This design was run with modified .lib files in place of the original ASAP7 PDK's. Gate delays, capacitances and power were changed (see the excerpt below), so these are not the results of the original ASAP7. The PDK's .lef, .gds and wire RC files are unchanged.

$ cat config.mk
export PLATFORM = asap7
export DESIGN_NAME = cam_match_array
export DESIGN_NICKNAME = d
export VERILOG_FILES = /design/src/rtl/cam_pkg.sv /design/src/rtl/cam_entry.sv /design/src/rtl/cam_match_array.sv
export SDC_FILE = /design/constraint.sdc
export NUM_CORES = 1
export LEC_CHECK = 0
export BC_NLDM_LIB_FILES = /design/modified/asap7sc7p5t_AO_RVT_FF_nldm_211120.lib /design/modified/asap7sc7p5t_INVBUF_RVT_FF_nldm_220122.lib /design/modified/asap7sc7p5t_OA_RVT_FF_nldm_211120.lib /design/modified/asap7sc7p5t_SIMPLE_RVT_FF_nldm_211120.lib /design/modified/asap7sc7p5t_SEQ_RVT_FF_nldm_220123.lib
export BUFFER_PORTS_ARGS = -buffer_cell BUFx2_ASAP7_75t_R
export CAP_MARGIN = 30
export CORE_ASPECT_RATIO = 1.4
export CORE_MARGIN = 1
export CORE_UTILIZATION = 56
export CORNER = BC
export DETAILED_ROUTE_END_ITERATION = 8
export PLACE_DENSITY = 0.89
export SYNTH_ARGS = -nofsm -noshare
export SYNTH_HDL_FRONTEND = slang
export SYNTH_SLANG_ARGS = --single-unit
$ cat constraint.sdc
# times in ps, capacitances in fF
create_clock -name clk -period 210 [get_ports clk]
set_input_delay 10.5 -clock clk [delete_from_list [all_inputs] [get_ports clk]]
set_output_delay 10.5 -clock clk [all_outputs]
set_load 5 [all_outputs]
$ cat src/rtl/cam_pkg.sv
// Shared CAM definitions: default geometry, sweep-flush FSM states and the
// match vector type handed to the priority encoder.
package cam_pkg;
    localparam int ADDR_WIDTH = 4;
    localparam int DEPTH      = 1 << ADDR_WIDTH;
    localparam int KEY_WIDTH  = 16;

    typedef enum logic {
        IDLE  = 1'b0,
        FLUSH = 1'b1
    } flush_state_e;

    typedef logic [DEPTH-1:0] match_vec_t;
endpackage

$ cat src/rtl/cam_entry.sv
// One CAM slot: key register, valid bit and exact-match comparator.
// A clear on the same cycle as a write wins over the valid set, but the key still lands.
module cam_entry #(
    parameter int KEY_WIDTH = 16
) (
    input  logic                 clk,
    input  logic                 rst_n,
    input  logic                 wr_en,
    input  logic [KEY_WIDTH-1:0] wr_key,
    input  logic                 clr_en,
    input  logic [KEY_WIDTH-1:0] cmp_key,
    output logic                 valid,
    output logic                 hit
);
    logic [KEY_WIDTH-1:0] key_q;
    logic [KEY_WIDTH-1:0] key_d;
    logic                 valid_q;
    logic                 valid_d;

    always_comb begin
        key_d   = key_q;
        valid_d = valid_q;
        if (wr_en) begin
            key_d   = wr_key;
            valid_d = 1'b1;
        end
        if (clr_en) begin
            valid_d = 1'b0;
        end
    end

    // Key storage is deliberately left unreset; only the valid bit gates matches.
    always_ff @(posedge clk) begin
        key_q <= key_d;
    end

    always_ff @(posedge clk or negedge rst_n) begin
        if (!rst_n) begin
            valid_q <= 1'b0;
        end else begin
            valid_q <= valid_d;
        end
    end

    assign valid = valid_q;
    assign hit   = valid_q & (key_q == cmp_key);
endmodule

$ cat src/rtl/cam_match_array.sv
// CAM tag store with parallel compare, registered match vector and a
// DEPTH-cycle sweep flush that blocks searches and updates while it runs.
module cam_match_array #(
    parameter int ADDR_WIDTH = cam_pkg::ADDR_WIDTH,
    parameter int DEPTH      = 1 << ADDR_WIDTH,
    parameter int KEY_WIDTH  = cam_pkg::KEY_WIDTH
) (
    input  logic                  clk,
    input  logic                  rst_n,
    input  logic                  wr_en,
    input  logic [ADDR_WIDTH-1:0] wr_addr,
    input  logic [KEY_WIDTH-1:0]  wr_key,
    input  logic                  inv_en,
    input  logic [ADDR_WIDTH-1:0] inv_addr,
    input  logic                  flush_req,
    output logic                  flush_busy,
    input  logic                  srch_valid,
    input  logic [KEY_WIDTH-1:0]  srch_key,
    output logic                  srch_ready,
    output logic                  match_valid,
    output logic [DEPTH-1:0]      match_vec,
    output logic                  match_any
);
    import cam_pkg::*;

    flush_state_e          state_q;
    flush_state_e          state_d;
    logic [ADDR_WIDTH-1:0] cnt_q;
    logic [ADDR_WIDTH-1:0] cnt_d;
    logic [DEPTH-1:0]      match_vec_q;
    logic [DEPTH-1:0]      match_vec_d;
    logic                  match_any_q;
    logic                  match_any_d;
    logic                  match_valid_q;
    logic                  match_valid_d;

    logic                  idle;
    logic                  srch_acc;
    logic [DEPTH-1:0]      ent_wr;
    logic [DEPTH-1:0]      ent_clr;
    logic [DEPTH-1:0]      ent_valid;
    logic [DEPTH-1:0]      ent_hit;

    assign idle       = (state_q == IDLE);
    assign flush_busy = (state_q == FLUSH);
    // Ready is forced low while reset is asserted, not just after the first edge.
    assign srch_ready = idle & rst_n;
    assign srch_acc   = srch_valid & srch_ready;

    always_comb begin
        state_d = state_q;
        cnt_d   = cnt_q;
        case (state_q)
            IDLE: begin
                if (flush_req) begin
                    state_d = FLUSH;
                    cnt_d   = '0;
                end
            end
            FLUSH: begin
                cnt_d = cnt_q + ADDR_WIDTH'(1);
                if (cnt_q == ADDR_WIDTH'(DEPTH - 1)) begin
                    state_d = IDLE;
                end
            end
            default: begin
                state_d = IDLE;
                cnt_d   = '0;
            end
        endcase
    end

    always_ff @(posedge clk or negedge rst_n) begin
        if (!rst_n) begin
            state_q <= IDLE;
            cnt_q   <= '0;
        end else begin
            state_q <= state_d;
            cnt_q   <= cnt_d;
        end
    end

    for (genvar gi = 0; gi < DEPTH; gi++) begin : g_entry
        assign ent_wr[gi]  = wr_en & idle & (wr_addr == ADDR_WIDTH'(gi));
        assign ent_clr[gi] = (inv_en & idle & (inv_addr == ADDR_WIDTH'(gi)))
                           | (flush_busy & (cnt_q == ADDR_WIDTH'(gi)));

        cam_entry #(
            .KEY_WIDTH (KEY_WIDTH)
        ) u_entry (
            .clk     (clk),
            .rst_n   (rst_n),
            .wr_en   (ent_wr[gi]),
            .wr_key  (wr_key),
            .clr_en  (ent_clr[gi]),
            .cmp_key (srch_key),
            .valid   (ent_valid[gi]),
            .hit     (ent_hit[gi])
        );
    end

    // Compare uses pre-edge contents, so same-cycle updates are not yet visible.
    always_comb begin
        match_vec_d   = match_vec_q;
        match_any_d   = match_any_q;
        match_valid_d = srch_acc;
        if (srch_acc) begin
            match_vec_d = ent_hit;
            match_any_d = |ent_hit;
        end
    end

    always_ff @(posedge clk or negedge rst_n) begin
        if (!rst_n) begin
            match_vec_q   <= '0;
            match_any_q   <= 1'b0;
            match_valid_q <= 1'b0;
        end else begin
            match_vec_q   <= match_vec_d;
            match_any_q   <= match_any_d;
            match_valid_q <= match_valid_d;
        end
    end

    assign match_vec   = match_vec_q;
    assign match_any   = match_any_q;
    assign match_valid = match_valid_q;

    logic unused_valid;
    assign unused_valid = ^ent_valid;
endmodule

$ cat asap7_excerpts/config.mk
# From asap7/config.mk (excerpt)
# The design's config.mk overrides what is set with ?=.
export DONT_USE_CELLS          = *x1p*_ASAP7* *xp*_ASAP7*
export DONT_USE_CELLS          += SDF* ICG*
export PLACE_DENSITY ?= 0.60
export MIN_ROUTING_LAYER       ?= M2
export MIN_CLK_ROUTING_LAYER   ?= M4
export MAX_ROUTING_LAYER       ?= M7
$ cat asap7_excerpts/tech.lef
# From asap7/lef/asap7_tech_1x_201209.lef (excerpt)
LAYER M2
  TYPE ROUTING ;
  DIRECTION HORIZONTAL ;
  WIDTH 0.018 ;
  PITCH 0.045 0.036 ;
END M2
LAYER M3
  TYPE ROUTING ;
  DIRECTION VERTICAL ;
  PITCH 0.036 ;
  WIDTH 0.018 ;
END M3
LAYER M4
  TYPE ROUTING ;
  DIRECTION HORIZONTAL ;
  PITCH 0.048 ;
  WIDTH 0.024 ;
END M4
LAYER M5
  TYPE ROUTING ;
  DIRECTION VERTICAL ;
  PITCH 0.048 ;
  WIDTH 0.024 ;
END M5
LAYER M6
  TYPE ROUTING ;
  DIRECTION HORIZONTAL ;
  PITCH 0.064 ;
  WIDTH 0.032 ;
END M6
LAYER M7
  TYPE ROUTING ;
  DIRECTION VERTICAL ;
  PITCH 0.064 ;
  WIDTH 0.032 ;
  TYPE ROUTING ;
  DIRECTION VERTICAL ;
END M7
# From asap7/lef/asap7sc7p5t_28_R_1x_220121a.lef (excerpt)
SITE asap7sc7p5t
  CLASS CORE ;
  SIZE 0.054 BY 0.270 ;
END asap7sc7p5t
$ cat asap7_excerpts/setRC.tcl
# From asap7/setRC.tcl (excerpt)
# Resistance in kohm and capacitance in fF, per um of wire. Final timing uses extracted values instead.
set_layer_rc -layer M2 -resistance 4.62311E-02 -capacitance 1.84542E-01
set_layer_rc -layer M3 -resistance 3.63251E-02 -capacitance 1.53955E-01
set_layer_rc -layer M4 -resistance 2.03083E-02 -capacitance 1.89434E-01
set_layer_rc -layer M5 -resistance 1.93005E-02 -capacitance 1.71593E-01
set_layer_rc -layer M6 -resistance 1.18619E-02 -capacitance 1.76146E-01
set_layer_rc -layer M7 -resistance 1.25311E-02 -capacitance 1.47030E-01
set_wire_rc -signal -resistance 3.23151E-02 -capacitance 1.73323E-01
set_wire_rc -clock -resistance 5.13971E-02 -capacitance 1.44549E-01
$ cat asap7_excerpts/modified/cells.lib
/* modified .lib: these are not the original PDK's values */
/* An excerpt, not the whole library; the values are the modified ones that the flow read. Cells:
   for some kinds of gate, the type with the most instances after synthesis of the first run. It
   also covers part of the worst setup path after layout of the first run. Some of that path's arcs
   have their delay table, with only the index points near the path's slews and loads. Further
   tables are examples, with their first few index points only. All files have the units and
   conditions of the first. Other cells, attributes and tables are omitted. */
/* /design/modified/asap7sc7p5t_AO_RVT_FF_nldm_211120.lib (modified) */
library (asap7sc7p5t_AO_RVT_FF_nldm_211120) {
  delay_model : table_lookup;
  capacitive_load_unit (1,ff);
  leakage_power_unit : "1pW";
  time_unit : "1ps";
  voltage_unit : "1V";
  nom_voltage : 0.77;
  lu_table_template (delay_template_7x7_x1) {
    variable_1 : input_net_transition;
    variable_2 : total_output_net_capacitance;
  }
  power_lut_template (power_template_7x7_x1) {
    variable_1 : input_transition_time;
    variable_2 : total_output_net_capacitance;
  }
  cell (AO21x1_ASAP7_75t_R) {
    area : 0.08748;
    leakage_power () {
      value : 90.2166;
    }
    pin (Y) {
      direction : output;
      function : "(A1 * A2) + (B)";
      max_capacitance : 46.08;
      timing () {
        related_pin : "A1";
        timing_sense : positive_unate;
        timing_type : combinational;
        cell_rise (delay_template_7x7_x1) {
          index_1 ("10, 20, 40");
          index_2 ("0.72, 1.44");
          values ( \
            "12.9181, 15.1464", \
            "14.3398, 16.6088", \
            "16.309, 18.6066" \
          );
        }
      }
      internal_power () {
        related_pin : "B";
        when : "(!A1 * !A2)";
        rise_power (power_template_7x7_x1) {
          index_1 ("5, 10, 20");
          index_2 ("0.72, 1.44");
          values ( \
            "0.154458, 0.161725", \
            "0.147042, 0.153021", \
            "0.142699, 0.148119" \
          );
        }
      }
    }
    pin (A1) {
      direction : input;
      capacitance : 0.477406;
    }
    pin (A2) {
      direction : input;
      capacitance : 0.488313;
    }
    pin (B) {
      direction : input;
      capacitance : 0.488537;
    }
  }
}
/* /design/modified/asap7sc7p5t_INVBUF_RVT_FF_nldm_220122.lib (modified) */
library (asap7sc7p5t_INVBUF_RVT_FF_nldm_211120) {
  lu_table_template (delay_template_7x7_x1) {
    variable_1 : input_net_transition;
    variable_2 : total_output_net_capacitance;
  }
  cell (BUFx2_ASAP7_75t_R) {
    area : 0.0729;
    leakage_power () {
      value : 153.952;
    }
    pin (Y) {
      direction : output;
      function : "A";
      max_capacitance : 92.16;
    }
    pin (A) {
      direction : input;
      capacitance : 0.467404;
    }
  }
  cell (BUFx3_ASAP7_75t_R) {
    area : 0.08748;
    pin (Y) {
      direction : output;
      function : "A";
      max_capacitance : 92.16;
      timing () {
        related_pin : "A";
        timing_sense : positive_unate;
        timing_type : combinational;
        cell_rise (delay_template_7x7_x1) {
          index_1 ("20, 40, 80");
          index_2 ("1.44, 2.88");
          values ( \
            "20.2566, 22.3936", \
            "24.8282, 27.0445", \
            "30.7328, 33.0981" \
          );
        }
      }
    }
    pin (A) {
      direction : input;
      capacitance : 0.561746;
    }
  }
  cell (INVx1_ASAP7_75t_R) {
    area : 0.04374;
    leakage_power () {
      value : 55.7737;
    }
    pin (Y) {
      direction : output;
      function : "!A";
      max_capacitance : 46.08;
      timing () {
        related_pin : "A";
        timing_sense : negative_unate;
        timing_type : combinational;
        cell_rise (delay_template_7x7_x1) {
          index_1 ("5, 10, 20");
          index_2 ("0.72, 1.44");
          values ( \
            "4.73622, 6.5371", \
            "6.08402, 8.07062", \
            "7.99143, 10.6302" \
          );
        }
      }
    }
    pin (A) {
      direction : input;
      capacitance : 0.752088;
    }
  }
}
/* /design/modified/asap7sc7p5t_OA_RVT_FF_nldm_211120.lib (modified) */
library (asap7sc7p5t_OA_RVT_FF_nldm_211120) {
  lu_table_template (delay_template_7x7_x1) {
    variable_1 : input_net_transition;
    variable_2 : total_output_net_capacitance;
  }
  cell (OA21x2_ASAP7_75t_R) {
    area : 0.10206;
    leakage_power () {
      value : 206.004;
    }
    pin (Y) {
      direction : output;
      function : "(A1 * B) + (A2 * B)";
      max_capacitance : 92.16;
      timing () {
        related_pin : "A1";
        timing_sense : positive_unate;
        timing_type : combinational;
        cell_rise (delay_template_7x7_x1) {
          index_1 ("5, 10, 20");
          index_2 ("1.44, 2.88");
          values ( \
            "14.3599, 16.6833", \
            "15.7017, 18.0256", \
            "18.2743, 20.5743" \
          );
        }
      }
    }
    pin (A1) {
      direction : input;
      capacitance : 0.51942;
    }
    pin (A2) {
      direction : input;
      capacitance : 0.544732;
    }
    pin (B) {
      direction : input;
      capacitance : 0.53451;
    }
  }
}
/* /design/modified/asap7sc7p5t_SIMPLE_RVT_FF_nldm_211120.lib (modified) */
library (asap7sc7p5t_SIMPLE_RVT_FF_nldm_250407) {
  lu_table_template (delay_template_7x7) {
    variable_1 : input_net_transition;
    variable_2 : total_output_net_capacitance;
  }
  power_lut_template (power_template_7x7) {
    variable_1 : input_transition_time;
    variable_2 : total_output_net_capacitance;
  }
  cell (AND4x1_ASAP7_75t_R) {
    area : 0.10206;
    cell_leakage_power : 74.8443;
    leakage_power () {
      value : 74.8443;
    }
    pin (Y) {
      direction : output;
      function : "(A * B * C * D)";
      max_capacitance : 46.08;
      timing () {
        related_pin : "D";
        timing_sense : positive_unate;
        timing_type : combinational;
        cell_rise (delay_template_7x7) {
          index_1 ("5, 10");
          index_2 ("0.72, 1.44");
          values ( \
            "27.5721, 31.2676", \
            "28.3361, 32.0282" \
          );
        }
      }
    }
    pin (A) {
      direction : input;
      capacitance : 0.591831;
    }
    pin (B) {
      direction : input;
      capacitance : 0.552473;
    }
    pin (C) {
      direction : input;
      capacitance : 0.5509;
    }
    pin (D) {
      direction : input;
      capacitance : 0.56705;
    }
  }
  cell (AND5x1_ASAP7_75t_R) {
    area : 0.11664;
    pin (Y) {
      direction : output;
      function : "(A * B * C * D * E)";
      max_capacitance : 368.64;
      timing () {
        related_pin : "A";
        timing_sense : positive_unate;
        timing_type : combinational;
        cell_rise (delay_template_7x7) {
          index_1 ("10, 20");
          index_2 ("5.76, 11.52");
          values ( \
            "50.9964, 71.3761", \
            "54.2227, 74.6223" \
          );
        }
      }
    }
    pin (A) {
      direction : input;
      capacitance : 0.509203;
    }
    pin (B) {
      direction : input;
      capacitance : 0.468935;
    }
    pin (C) {
      direction : input;
      capacitance : 0.467663;
    }
    pin (D) {
      direction : input;
      capacitance : 0.467374;
    }
    pin (E) {
      direction : input;
      capacitance : 0.504365;
    }
  }
  cell (NAND2x1_ASAP7_75t_R) {
    area : 0.08748;
    cell_leakage_power : 96.3901;
    leakage_power () {
      value : 96.3901;
    }
    pin (Y) {
      direction : output;
      function : "(!A) + (!B)";
      max_capacitance : 46.08;
      timing () {
        related_pin : "A";
        timing_sense : negative_unate;
        timing_type : combinational;
        cell_rise (delay_template_7x7) {
          index_1 ("5, 10");
          index_2 ("0.72, 1.44");
          values ( \
            "8.76308, 11.0256", \
            "10.6152, 12.8913" \
          );
        }
      }
    }
    pin (A) {
      direction : input;
      capacitance : 0.830815;
    }
    pin (B) {
      direction : input;
      capacitance : 0.832023;
    }
  }
  cell (NOR2x1_ASAP7_75t_R) {
    area : 0.08748;
    cell_leakage_power : 100.003;
    leakage_power () {
      value : 100.003;
    }
    pin (Y) {
      direction : output;
      function : "(!A * !B)";
      max_capacitance : 46.08;
      timing () {
        related_pin : "A";
        timing_sense : negative_unate;
        timing_type : combinational;
        cell_rise (delay_template_7x7) {
          index_1 ("5, 10");
          index_2 ("0.72, 1.44, 2.88");
          values ( \
            "5.76612, 7.3715, 10.5114", \
            "6.80184, 8.45846, 11.6141" \
          );
        }
      }
    }
    pin (A) {
      direction : input;
      capacitance : 0.81708;
    }
    pin (B) {
      direction : input;
      capacitance : 0.828143;
    }
  }
  cell (OR2x2_ASAP7_75t_R) {
    area : 0.08748;
    cell_leakage_power : 116.411;
    leakage_power () {
      value : 116.411;
    }
    pin (Y) {
      direction : output;
      function : "(A) + (B)";
      max_capacitance : 92.16;
      timing () {
        related_pin : "A";
        timing_sense : positive_unate;
        timing_type : combinational;
        cell_rise (delay_template_7x7) {
          index_1 ("5, 10, 20");
          index_2 ("1.44, 2.88");
          values ( \
            "15.9977, 18.6357", \
            "17.7457, 20.3768", \
            "21.0402, 23.6712" \
          );
        }
      }
    }
    pin (A) {
      direction : input;
      capacitance : 0.608566;
    }
    pin (B) {
      direction : input;
      capacitance : 0.606365;
    }
  }
  cell (TIEHIx1_ASAP7_75t_R) {
    area : 0.04374;
    cell_leakage_power : 1.20214;
    leakage_power () {
      value : 1.20214;
    }
    pin (H) {
      direction : output;
      function : "1";
    }
  }
  cell (XOR2x2_ASAP7_75t_R) {
    area : 0.16038;
    cell_leakage_power : 225.54;
    leakage_power () {
      value : 225.54;
    }
    pin (Y) {
      direction : output;
      function : "(A * !B) + (!A * B)";
      max_capacitance : 92.16;
      timing () {
        related_pin : "A";
        timing_sense : non_unate;
        timing_type : combinational;
        cell_rise (delay_template_7x7) {
          index_1 ("20, 40, 80");
          index_2 ("1.44, 2.88");
          values ( \
            "23.9726, 26.2635", \
            "27.3081, 29.5809", \
            "32.2005, 34.4795" \
          );
        }
      }
      internal_power () {
        related_pin : "B";
        rise_power (power_template_7x7) {
          index_1 ("5, 10, 20");
          index_2 ("1.44, 2.88, 5.76");
          values ( \
            "1.68026, 1.6978, 1.72676", \
            "1.66435, 1.68544, 1.70835", \
            "1.65533, 1.67512, 1.70079" \
          );
        }
      }
    }
    pin (A) {
      direction : input;
      capacitance : 1.13524;
    }
    pin (B) {
      direction : input;
      capacitance : 1.23318;
    }
  }
}
/* /design/modified/asap7sc7p5t_SEQ_RVT_FF_nldm_220123.lib (modified) */
library (asap7sc7p5t_SEQ_RVT_FF_nldm_220123) {
  lu_table_template (delay_template_7x7) {
    variable_1 : input_net_transition;
    variable_2 : total_output_net_capacitance;
  }
  power_lut_template (passive_power_template_7x1) {
    variable_1 : input_transition_time;
  }
  cell (DFFHQNx1_ASAP7_75t_R) {
    area : 0.2916;
    leakage_power () {
      value : 194.4;
    }
    pin (QN) {
      direction : output;
      function : "IQN";
      max_capacitance : 46.08;
      timing () {
        related_pin : "CLK";
        timing_sense : non_unate;
        timing_type : rising_edge;
        cell_rise (delay_template_7x7) {
          index_1 ("5, 10, 20, 40");
          index_2 ("0.72, 1.44, 2.88");
          values ( \
            "39.8308, 43.7617, 50.1888", \
            "41.6868, 45.5708, 52.0052", \
            "44.7122, 48.6455, 55.0714", \
            "49.085, 53.0255, 59.4492" \
          );
        }
      }
    }
    pin (CLK) {
      direction : input;
      capacitance : 0.490689;
      internal_power () {
        when : "(!D * !QN)";
        fall_power (passive_power_template_7x1) {
          index_1 ("5, 10");
          values ( \
            "1.11681, 1.10779" \
          );
        }
      }
    }
    pin (D) {
      direction : input;
      capacitance : 0.584069;
    }
    ff (IQN,IQNN) {
      clocked_on : "CLK";
      next_state : "!D";
    }
  }
}
Results with the modified .lib:
; Use of the excerpt's cells after synthesis of the first run
[synth_cells_by_type]
columns = cell, n, area_um2
row1 = DFFHQNx1, 256, 74.650
row2 = AO21x1, 256, 22.395
row3 = NOR2x1, 246, 21.520
row4 = XOR2x2, 158, 25.340
row5 = BUFx2, 73, 5.322
row6 = INVx1, 57, 2.493
row7 = NAND2x1, 54, 4.724
row8 = OA21x2, 44, 4.491
row9 = AND4x1, 39, 3.980
row10 = AND5x1, 25, 2.916
row11 = OR2x2, 13, 1.137
row12 = BUFx3, 11, 0.962
row13 = TIEHIx1, 1, 0.044
row14 = types not in the excerpt (26), 223, 40.387
row15 = total, 1456, 210.360

; Slew, load and delay along the final worst setup path of the first run
; Extracted parasitics: loads include the wires, and delays are computed at the effective capacitance, not at the whole load.
[layout_launch]
path_type = flip-flop to flip-flop
launch_clk_at_ps = 82.7
[layout_path_arcs]
columns = cell, arc, edge_in_out, input_wire_delay_ps, in_slew_ps, fanout, load_fF, arc_delay_ps
row1 = DFFHQNx1, CLK->QN, rise->rise, 0.0, 19.1, 2, 2.56, 53.1
row2 = XOR2x2, A->Y, rise->rise, 0.5, 28.7, 1, 1.57, 25.5
row3 = AND4x1, D->Y, rise->rise, 0.3, 8.9, 1, 1.27, 30.9
row4 = AND5x1, A->Y, rise->rise, 0.2, 17.5, 1, 0.93, 36.3
row5 = AND5x1, A->Y, rise->rise, 0.1, 17.0, 2, 2.11, 40.3
row6 = BUFx3, A->Y, rise->rise, 0.3, 25.5, 1, 2.49, 22.9
row7 = AO21x1, A1->Y, rise->rise, 0.7, 11.7, 1, 0.81, 13.4
[layout_capture]
arrival_time_ps = 307.3
required_ps = 274.0
path_slack_ps = -33.3

Results with the modified .lib:
==> impl_metrics.tcl, run 1 <==
set metrics [dict create \
    status "finished with violations" \
    violations "negative setup slack" \
    crit_chain "XOR2x2 > AND4x1 > AND5x1 > AND5x1 > BUFx3 > AO21x1" \
    grt_pass1_vias 14280 \
    worstSkewPairLatency_ps 85 \
    cts_buffer_depth 3 \
    start_util_pct 56.87 \
    drc_errors 0 \
    cts_root_buffer "BUFx8" \
    critical_path_class "reg -> reg" \
    critPathTopFamily "simple AND/OR/NAND/NOR gates" \
    ir_drop_v 0.01487 \
    synth_area_leader_cell "DFFHQNx1" \
    htreeDepth 1 \
    layout_common_cells "256 x DFFHQNx1, 255 x AO21x1, 225 x NOR2x1, 166 x BUFx3, 158 x XOR2x2" \
    diodes 0 \
    combinationalPowerShare_pct 36.0 \
    multi_input_area_sq_um 110.8 \
    grt_pass1_wl_um 8113 \
    clkSlewWorstSetupHoldPaths_ps 21 \
    gp_congestion 0.6205 \
    p_sw_uw 2748 \
    num_vias 15910 \
    finalClockSkew_ps 8.344 \
    syn_inst 1456 \
    vias_per_cell 8.111 \
    portBuffers 65 \
    intPower_uw 9964 \
    ys_seq_area_share_pct 42.51 \
    max_stage_delay_ps 53 \
    final_common_cell "DFFHQNx1" \
    post-route-period-util_pct 115.9 \
    arrival_ps 307 \
    p_clk_share_pct 15.4 \
    cts_tree "built" \
    end_kind "flop" \
    fillers 1283 \
    setup_viol 103 \
    start_kind "flop" \
    grt_max_degree 33 \
    postLayoutCellArea_sq_um 253.9 \
    cp_common_cell "AND5x1" \
    grt_usage_pct 14.25 \
    seq_area_sq_um 89.43 \
    die_area_sq_um 458.3 \
    overflow 0 \
    final_antenna_net_count 0 \
    ios 66 \
    cpMaxStageDelayCell "DFFHQNx1" \
    coreArea_sq_um 369.9 \
    placementRows 84 \
    switching_share_pct 21.62 \
    relSlewSlack_pct 58.33 \
    whs_ps 0.5767 \
    slew_violations 0 \
    dpl.hpwl_um 3827 \
    path_max_fanout 2 \
    final_nets 1831 \
    tns_ps -384.2 \
    first_iter_violations 445 \
    synth_area_leaders "DFFHQNx1 35%, XOR2x2 12%, AO21x1 11%, NOR2x1 10%, DFFASRHQNx1 7.0%" \
    rsz0062_at_grt "true" \
    hold_class "in -> reg" \
    worstMarginPinSlew_ps 133.3 \
    yosysUniqueCellTypes 39 \
    cts.sinks 295 \
    seqPwrFrac_pct 48.6 \
    postPlaceCellArea_sq_um 231.8 \
    area_delta_synth_final_pct 20.70 \
    routed_wl_um 6190 \
    fmax_ghz 4.110 \
    die_height_um 24.93 \
    fin_ws_ps -33.33 \
    wl_per_cell_um 3.155 \
    synth_top_area_share_pct 35.49 \
    finalCriticalPeriod_ps 243.3 \
    numCtsBuffers 17 \
    maxCapViolations 0 \
    hold_violations 0 \
    powerDensity_mw_per_mm2 50060 \
    cp.required_ps 274 \
    async_flop_share_pct 13.22 \
    worst-path-buf-inv 1 \
    syn_area_sq_um 210.4 \
    syn_avg_cell_area_sq_um 0.1445 \
    drive_gt1_share_pct 41.42 \
    ys.flop_type "DFFHQNx1" \
    dr.pass1.iters 4 \
    synth_seq_cells 295 \
    die_x_um 18.38 \
    ys_warn_count 1 \
    p_leak_uw 0.2716 \
]
[cell usage after synthesis, drive strengths merged (2+ instances only)]
cell type and number:
AND3 19, NOR3 2, BUF 113, AOI22 22, NAND3 4, AO21 256, OAI22 4, NAND2 54
AOI221 5, INV 57, OA211 10, AND2 15, OA21 44, DFFASRHQN 39, AOI21 2, OR5 4
OA22 14, AO32 4, AND4 39, AND5 25, XNOR2 10, DFFHQN 256, OR2 13, XOR2 162
NOR2 246, OR3 8, OAI21 2, OA222 21
[final timing paths]
check	from	end	slack, ps	cells after the start
worst max register to register	g_entry[11].u_entry.key_q[4]$_DFFE_PP_	match_vec[11]$_DFFE_PN0P_	-33	6
worst max-delay path	g_entry[11].u_entry.key_q[4]$_DFFE_PP_	match_vec[11]$_DFFE_PN0P_	-33	6
min in group asynchronous	rst_n	g_entry[8].u_entry.valid$_DFFE_PN0P_	4	6
worst min-delay path	wr_key[2]	g_entry[13].u_entry.key_q[2]$_DFFE_PP_	0.6	4
max in group asynchronous	rst_n	match_vec[4]$_DFFE_PN0P_	116	7
worst min register to register	match_vec[6]$_DFFE_PN0P_	match_vec[6]$_DFFE_PN0P_	49	1
[metrics by stage]
step                utilization [%]  power [uW]  setup slack (ps)  cells
finish                        68.65       12710            -33.33   1962
global route                  68.65       12860            -35.07   1962
CTS                           66.53       12420            -33.85   1933
detailed placement            62.67       10480            -35.44   1822
global placement              62.67       10400            -33.03   1822
floorplan                         -        9563            -12.72   1494
[per-layer routing]
| metal | routed length (um) | up-vias | GRT usage [%] |
|---|---|---|---|
| M4 | 949 | 285 | 3.283 |
| M3 | 3258 | 1590 | 31.89 |
| M5 | 363 | 8 | 4.972 |
| M7 | 0 | - | 0 |
| M6 | 4 | 0 | 0 |
| M2 | 1614 | 8484 | 28.70 |
| M1 | - | 5546 | - |
[what timing repair did]
action / 4_1_cts / 5_1_grt
setup buffers: 10 / 10
pin swaps: 28 / 27
hold endpoints to repair: 331 / 2
cloned: 1 / 18
hold buffers: 72 / 1
resized for setup: 32 / 102
setup endpoints to repair: 20 / 202
[logic make-up after synthesis]
group	count (synthesis)	share of synthesized area, %
buf+inv	170	6.446
xor+xnor	172	13.14
other cells	1	0.02079
simple gates	430	18.77
compound gates	388	19.11
flops	295	42.51
[cell type report]
| type | instances | area share (%) |
|---|---|---|
| Clock buffer | 22 | 2.285 |
| Tap cell | 168 | 1.929 |
| Clock inverter | 6 | 0.2641 |
| Tie cell | 39 | 0.6718 |
| Sequential cell | 295 | 35.22 |
| Inverter | 57 | 1.005 |
| Multi-Input combinational cell | 991 | 43.62 |
| Timing Repair Buffer | 384 | 15.00 |
[state kept, by name, summed over array words and instances, names as in the netlist]
register,cells
flush_busy,1
match_vec,16
g_entry.u_entry.valid,16
cnt_q,4
match_any,1
g_entry.u_entry.key_q,256
match_valid,1
[worst reg2reg max path, stage by stage (launching register included)]
cell	delay [ps]
DFFHQNx1	53
XOR2x2	26
AND4x1	31
AND5x1	37
AND5x1	40
BUFx3	23
AO21x1	14
[power groups by stage]
stage / combinational, uW / sequential [uW] / clock (uW)
floorplan: 3370 / 6200 / 0
finish: 4570 / 6180 / 1960
CTS: 4350 / 6140 / 1920
global placement: 4150 / 6250 / 0
detailed placement: 4210 / 6270 / 0
global route: 4660 / 6210 / 1990
(Power assumes the default switching activity.)
==> run 2, diff against run 1 <==
==> constraint.sdc (replaced) <==
# times in ps, capacitances in fF
create_clock -name clk -period 210 [get_ports clk]
set_input_delay 21 -clock clk [delete_from_list [all_inputs] [get_ports clk]]
set_output_delay 21 -clock clk [all_outputs]
set_load 5 [all_outputs]
Results with the modified .lib:
==> run 2 against run 1 <==
The flow finishes with violations (negative hold slack, negative setup slack); hold slack lost 2.0 ps; largest cell class unchanged; final area grew 0.80%; final cell count is 0.25% higher; clock power up 2%; clock skew is 0.46 ps lower; wire length grew 5.1%; fmax about the same.
==> impl_metrics.tcl, run 2 (synthesis gave the netlist of run 1 again) <==
set metrics [dict create \
    status "finished with violations" \
    violations "negative hold slack, negative setup slack" \
    postLayoutCellArea_sq_um 255.9 \
    seqPwrFrac_pct 48.3 \
    final_antenna_net_count 0 \
    overflow 0 \
    wl_m4_um 1006 \
    p_sw_uw 2737 \
    grt_usage_pct 14.40 \
    diodes 0 \
    htreeDepth 1 \
    p_leak_uw 0.2797 \
    clkSlewWorstSetupHoldPaths_ps 25 \
    grt_max_degree 40 \
    critical_path_class "reg -> reg" \
    seq_area_sq_um 89.43 \
    path_max_fanout 2 \
    dpl.hpwl_um 3745 \
    start_kind "flop" \
    crit_chain "XOR2x2 > AND5x1 > AND5x1 > AO32x1 > OR5x1 > OA31x2" \
    die_area_sq_um 458.3 \
    cp_common_cell "AND5x1" \
    cts_root_buffer "BUFx8" \
    area_delta_synth_final_pct 21.67 \
    fillers 1212 \
    die_x_um 18.38 \
    cts_buffer_depth 3 \
    finalClockSkew_ps 7.880 \
    largest_reg_flops 256 \
    gp_congestion 0.6074 \
    wl_m3_um 3312 \
    setup_viol 225 \
    drive_gt1_share_pct 42.02 \
    start_util_pct 56.87 \
    drc_errors 0 \
    worstSkewPairLatency_ps 86 \
    powerDensity_mw_per_mm2 50050 \
    vias_per_cell 8.305 \
    arrival_ps 309 \
    hold_class "in -> reg" \
    worstMarginPinSlew_ps 123.1 \
    final_nets 1836 \
    postPlaceCellArea_sq_um 230.9 \
    wl_per_cell_um 3.307 \
    intPower_uw 10070 \
    grt_pass1_wl_um 8092 \
    wirelength_m2_um 1608 \
    cpMaxStageDelayCell "DFFHQNx1" \
    num_vias 16340 \
    cp.required_ps 275 \
    slew_violations 0 \
    cts.sinks 295 \
    fin_util_pct 69.20 \
    cts_tree "built" \
    layout_common_cells "256 x AO21x1, 256 x DFFHQNx1, 217 x NOR2x1, 162 x BUFx3, 158 x XOR2x2" \
    portBuffers 65 \
    dr.pass1.iters 4 \
    die_height_um 24.93 \
    finalCriticalPeriod_ps 243.6 \
    switching_share_pct 21.36 \
    combinationalPowerShare_pct 36.1 \
    grt_pass1_vias 13980 \
    ios 66 \
    whs_ps -1.459 \
    max_stage_delay_ps 55 \
    regMostFlops "g_entry.u_entry.key_q" \
    fmax_ghz 4.106 \
    routed_wl_um 6504 \
    coreArea_sq_um 369.9 \
    ir_drop_v 0.01680 \
    p_clk_share_pct 15.6 \
    hold_violations 5 \
    first_iter_violations 493 \
    relSlewSlack_pct 61.53 \
    dpl_worst_slack_ps -47.68 \
    fin_ws_ps -33.56 \
    maxCapViolations 0 \
    numCtsBuffers 17 \
    multi_input_area_sq_um 111.2 \
    rrSetupSlack_ps -34 \
    end_kind "flop" \
    post-route-period-util_pct 116.0 \
    rsz0062_at_grt "true" \
    placementRows 84 \
]
run 2: cell count changes in the layout (fill, tap and decap cells not counted), moves of 3 or more:
cell,change
AND2x2,-5
NOR2x1,-8
INVx2,-3
AND2x4,+5
BUFx3,-4
BUFx2,-7
NOR2x2,+8
BUFx4f,-3
NAND2x2,+4
BUFx6f,+21
NAND2x1,-4
run 2: path summary, 6_finish.rpt:
check,startpoint,endpoint,depth (start not counted)
max in group asynchronous,rst_n,g_entry[8].u_entry.valid$_DFFE_PN0P_,4
min reg2reg,g_entry[4].u_entry.key_q[3]$_DFFE_PP_,g_entry[4].u_entry.key_q[3]$_DFFE_PP_,2
min,wr_key[11],g_entry[14].u_entry.key_q[11]$_DFFE_PP_,3
max reg2reg,g_entry[13].u_entry.key_q[10]$_DFFE_PP_,match_any$_DFFE_PN0P_,6
max,g_entry[13].u_entry.key_q[10]$_DFFE_PP_,match_any$_DFFE_PN0P_,6
min in group asynchronous,rst_n,match_vec[10]$_DFFE_PN0P_,4
run 2: per-layer routing:
layer,track usage (%),up-vias,part of all wire (%)
M1,-,5554,-
M6,0,2,0.28
M2,28.39,8551,25
M4,3.629,388,15
M7,0,-,0.015
M3,32.45,1826,51
M5,5.138,15,8.6
run 2: repair_timing:
item                       CTS  global route
hold endpoints to repair   327             0
resized for setup           12           190
pin swaps                   27            26
setup buffers               10            13
setup endpoints to repair   11           217
cloned                       0            33
hold buffers                69             0
run 2: area by class of cell:
class | instances | share of cell area [%]
Clock buffer | 26 | 2.461
Clock inverter | 2 | 0.05127
Inverter | 57 | 1.003
Multi-Input combinational cell | 990 | 43.44
Sequential cell | 295 | 34.94
Tap cell | 168 | 1.914
Tie cell | 39 | 0.6665
Timing Repair Buffer | 390 | 15.52
run 2: power groups by stage:
stage	combinational, uW	clock [uW]	sequential, uW
after floorplan	3370	0	6200
after global placement	4140	0	6240
after detailed placement	4200	0	6260
after CTS	4340	1960	6130
after global routing	4710	2020	6210
final	4630	2000	6180
run 2: through the flow:
step           TNS, ps  cells  power [uW]  hold WS (ps)
2_1_floorplan   -248.0   1494        9563         1.054
3_3_place_gp    -497.4   1814       10380         41.62
3_5_place_dp    -529.0   1814       10460         41.17
4_1_cts         -145.1   1921       12430        0.2736
5_1_grt          -2508   1967       12940        -1.056
6_report         -2148   1967       12810        -1.459
run 2: worst max-delay path: cells and delay by family (launching register included):
family,cells,cell delay (ps)
AND/OR/NAND/NOR,3,100
flip-flops,1,55
AO/OA/AOI/OAI,2,40
XOR/XNOR,1,25
==> run 3, diff against run 2 <==
--- a/config.mk
+++ b/config.mk
@@ -5,6 +5,7 @@
 export SDC_FILE = /design/constraint.sdc
 export NUM_CORES = 1
 export LEC_CHECK = 0
+export ABC_AREA = 1
 export BC_NLDM_LIB_FILES = /design/modified/asap7sc7p5t_AO_RVT_FF_nldm_211120.lib /design/modified/asap7sc7p5t_INVBUF_RVT_FF_nldm_220122.lib /design/modified/asap7sc7p5t_OA_RVT_FF_nldm_211120.lib /design/modified/asap7sc7p5t_SIMPLE_RVT_FF_nldm_211120.lib /design/modified/asap7sc7p5t_SEQ_RVT_FF_nldm_220123.lib
 export BUFFER_PORTS_ARGS = -buffer_cell BUFx2_ASAP7_75t_R
 export CAP_MARGIN = 30
Results with the modified .lib:
==> run 3 against run 2 <==
The run ends with negative setup slack unresolved; non-clock buffer count shrank 155; total power shrank 13%; utilization shrank 5.5 points; final cell count grew 8.8%; first-iteration DRC count shrank 5.7%; via count grew 1.3%; final area grew 1.2%; hold slack gained 4.1 ps; wire length shrank 9.3%; fmax grew 7.0%; clock-buffer cell count is the same; area after synthesis grew 9.9%; critical endpoint is now g_entry[0].u_entry.key_q[12]$_DFFE_PP_.
==> impl_metrics.tcl, run 3 <==
set metrics [dict create \
    status "finished with violations" \
    violations "negative setup slack" \
    vias_per_cell 7.731 \
    grt_max_degree 40 \
    grt_usage_pct 13.76 \
    syn_area_sq_um 231.3 \
    multi_input_area_sq_um 129.0 \
    gp_congestion 0.6030 \
    finalCriticalPeriod_ps 227.7 \
    switching_share_pct 22.88 \
    synth_commonest_cells "410 x NOR2x1, 256 x DFFHQNx1, 193 x AO21x1" \
    tns_ps -1360 \
    postLayoutCellArea_sq_um 258.9 \
    rrSetupSlack_ps -18 \
    cts_root_buffer "BUFx8" \
    p_sw_uw 2539 \
    r2r-end "g_entry[0].u_entry.key_q[12]$_DFFE_PP_" \
    setup_viol 170 \
    ir_drop_v 0.01213 \
    ys_warn_count 1 \
    regMostFlops "g_entry.u_entry.key_q" \
    final_common_cell "NOR2x1" \
    max_stage_delay_ps 54 \
    syn_avg_cell_area_sq_um 0.1304 \
    hold_violations 0 \
    synth_top_area_share_pct 32.28 \
    stdcell_count 2140 \
    start_kind "flop" \
    dr.pass1.iters 4 \
    layout_common_cells "408 x NOR2x1, 256 x DFFHQNx1, 193 x AO21x1, 153 x NAND2x1, 144 x BUFx2" \
    maxCapViolations 0 \
    end_kind "flop" \
    combinationalPowerShare_pct 32.2 \
    p_clk_share_pct 16.7 \
    drive_gt1_share_pct 26.93 \
    cts_tree "built" \
    num_vias 16540 \
    finalClockSkew_ps 7.499 \
    path_max_fanout 33 \
    die_height_um 26.04 \
    coreArea_sq_um 406.7 \
    cp.required_ps 281 \
    ys.flop_type "DFFHQNx1" \
    first_iter_violations 465 \
    ys_seq_area_share_pct 38.67 \
    rsz0062_at_grt "true" \
    p_leak_uw 0.2553 \
    worst-path-buf-inv 1 \
    grt_pass1_wl_um 8329 \
    postPlaceCellArea_sq_um 241.1 \
    final_antenna_net_count 0 \
    worstReg2RegStart "flush_busy$_DFF_PN0_" \
    seq_area_sq_um 89.43 \
    crit_chain "BUFx3 > AND2x4 > AND3x2 > AND2x6 > AO21x1" \
    die_area_sq_um 499.4 \
    post-route-period-util_pct 108.4 \
    cts_buffer_depth 3 \
    whs_path_depth 3 \
    final_nets 2000 \
    post-place-cells 2005 \
    wl_per_cell_um 2.758 \
    htreeDepth 1 \
    synth_seq_cells 295 \
    drc_errors 0 \
    area_delta_synth_final_pct 11.96 \
    relSlewSlack_pct 57.55 \
    synth_area_leader_cell "DFFHQNx1" \
    synth_area_leaders "DFFHQNx1 32%, NOR2x1 16%, AO21x1 7.3%, NAND2x1 6.7%, DFFASRHQNx1 6.4%" \
    ios 66 \
    powerDensity_mw_per_mm2 42850 \
    cts.sinks 295 \
    clkSlewWorstSetupHoldPaths_ps 17 \
    critical_path_class "reg -> reg" \
    hold_class "in -> reg" \
    hold_path_end "g_entry[10].u_entry.key_q[6]$_DFFE_PP_" \
    diodes 0 \
    die_x_um 19.17 \
    cpMaxStageDelayCell "DFFASRHQNx1" \
    slew_violations 0 \
    largest_reg_flops 256 \
    async_flop_share_pct 13.22 \
    dpl.hpwl_um 3882 \
    seqPwrFrac_pct 51.0 \
    overflow 0 \
    critPathTopFamily "simple AND/OR/NAND/NOR gates" \
    fin_ws_ps -17.71 \
    syn_inst 1773 \
    fmax_ghz 4.392 \
    worstMarginPinSlew_ps 135.8 \
    intPower_uw 8556 \
    start_util_pct 56.86 \
    grt_pass1_vias 14480 \
    crit_start "flush_busy$_DFF_PN0_" \
    placementRows 88 \
    portBuffers 65 \
    yosysUniqueCellTypes 33 \
    reg2reg_depth 5 \
    hp-start "wr_key[6]" \
    numCtsBuffers 17 \
    synth_most_common_cell "NOR2x1" \
    arrival_ps 298 \
    fillers 1913 \
    worstSkewPairLatency_ps 84 \
    routed_wl_um 5902 \
]
run 3: cell types whose count changed after synthesis, moves of 21 or more:
cell,change
BUFx3,+24
NOR3x1,+24
AOI21x1,+50
XNOR2x2,+42
INVx1,+79
XOR2x2,-119
NOR2x1,+164
OA21x2,+42
AND4x1,-39
AOI22x1,+25
AO21x1,-63
AND5x1,-25
NAND2x1,+122
OA222x2,-21
run 3: cell families (layout without fill, tap and decap cells):
group / after synthesis / count (layout) / share of synthesized area, %
simple gates: 684 / 693 / 27.34
compound gates: 446 / 446 / 20.74
flops: 295 / 295 / 38.67
other cells: 1 / 39 / 0.01891
xor+xnor: 91 / 91 / 6.311
buf+inv: 256 / 400 / 6.923
run 3: worst max path at each step:
| stage | to | slack (ps) | cells past startpoint |
|---|---|---|---|
| floorplan | g_entry[14].u_entry.key_q[12]$_DFFE_PP_ | -1 | 8 |
| global placement | g_entry[2].u_entry.key_q[4]$_DFFE_PP_ | 3 | 7 |
| detailed placement | g_entry[2].u_entry.key_q[0]$_DFFE_PP_ | 0.9 | 7 |
| CTS | srch_ready | -10 | 3 |
| global route | g_entry[2].u_entry.key_q[10]$_DFFE_PP_ | -18 | 8 |
| finish | g_entry[0].u_entry.key_q[12]$_DFFE_PP_ | -18 | 5 |
run 3: layout make-up:
type	instances	area share, %
clock buffer	26	2.241
clock inverter	3	0.06758
inverter	136	2.314
multi-input combinational	1230	49.84
sequential	295	34.54
tap	176	1.982
tie	39	0.6589
timing repair buffer	235	8.357
run 3: per-stage QoR:
| step | total power (uW) | util, % | worst slack, ps | hold slack, ps |
|---|---|---|---|---|
| after detailed placement | 9163 | 59.28 | 0.9066 | 42.48 |
| after CTS | 10990 | 62.34 | -10.22 | 0.02408 |
| after global routing | 11280 | 63.66 | -18.06 | 0.1091 |
| after global placement | 9103 | 59.28 | 3.443 | 42.53 |
| after floorplan | 8748 | - | -0.9843 | 1.054 |
| final | 11090 | 63.66 | -17.71 | 2.614 |
run 3: worst min-delay path: stages:
cell and delay [ps]:
BUFx2 13, BUFx2 36, AO21x1 25
run 3: repair_timing:
action                                  4_1_cts  5_1_grt
cloned                                        4       22
pin swaps                                     3       13
hold buffers                                 71        1
gates resized for setup                      20       66
endpoints found under the hold margin       306        1
setup buffers                                 2        6
endpoints found under the setup margin        2      219
run 3: power by group through the flow:
| stage | logic, uW | clock network [uW] | registers [uW] |
|---|---|---|---|
| 2_1_floorplan | 3070 | 0 | 5680 |
| 3_3_place_gp | 3350 | 0 | 5750 |
| 3_5_place_dp | 3400 | 0 | 5770 |
| 4_1_cts | 3500 | 1840 | 5650 |
| 5_1_grt | 3690 | 1900 | 5690 |
| 6_report | 3570 | 1860 | 5660 |
run 3: layer usage:
layer	vias up	GRT usage [%]	wire (um)
M7	-	0	0
M6	0	0	3
M5	4	3.197	194
M4	142	2.494	875
M3	1410	31.22	3119
M2	8960	29.38	1708
M1	6028	-	-
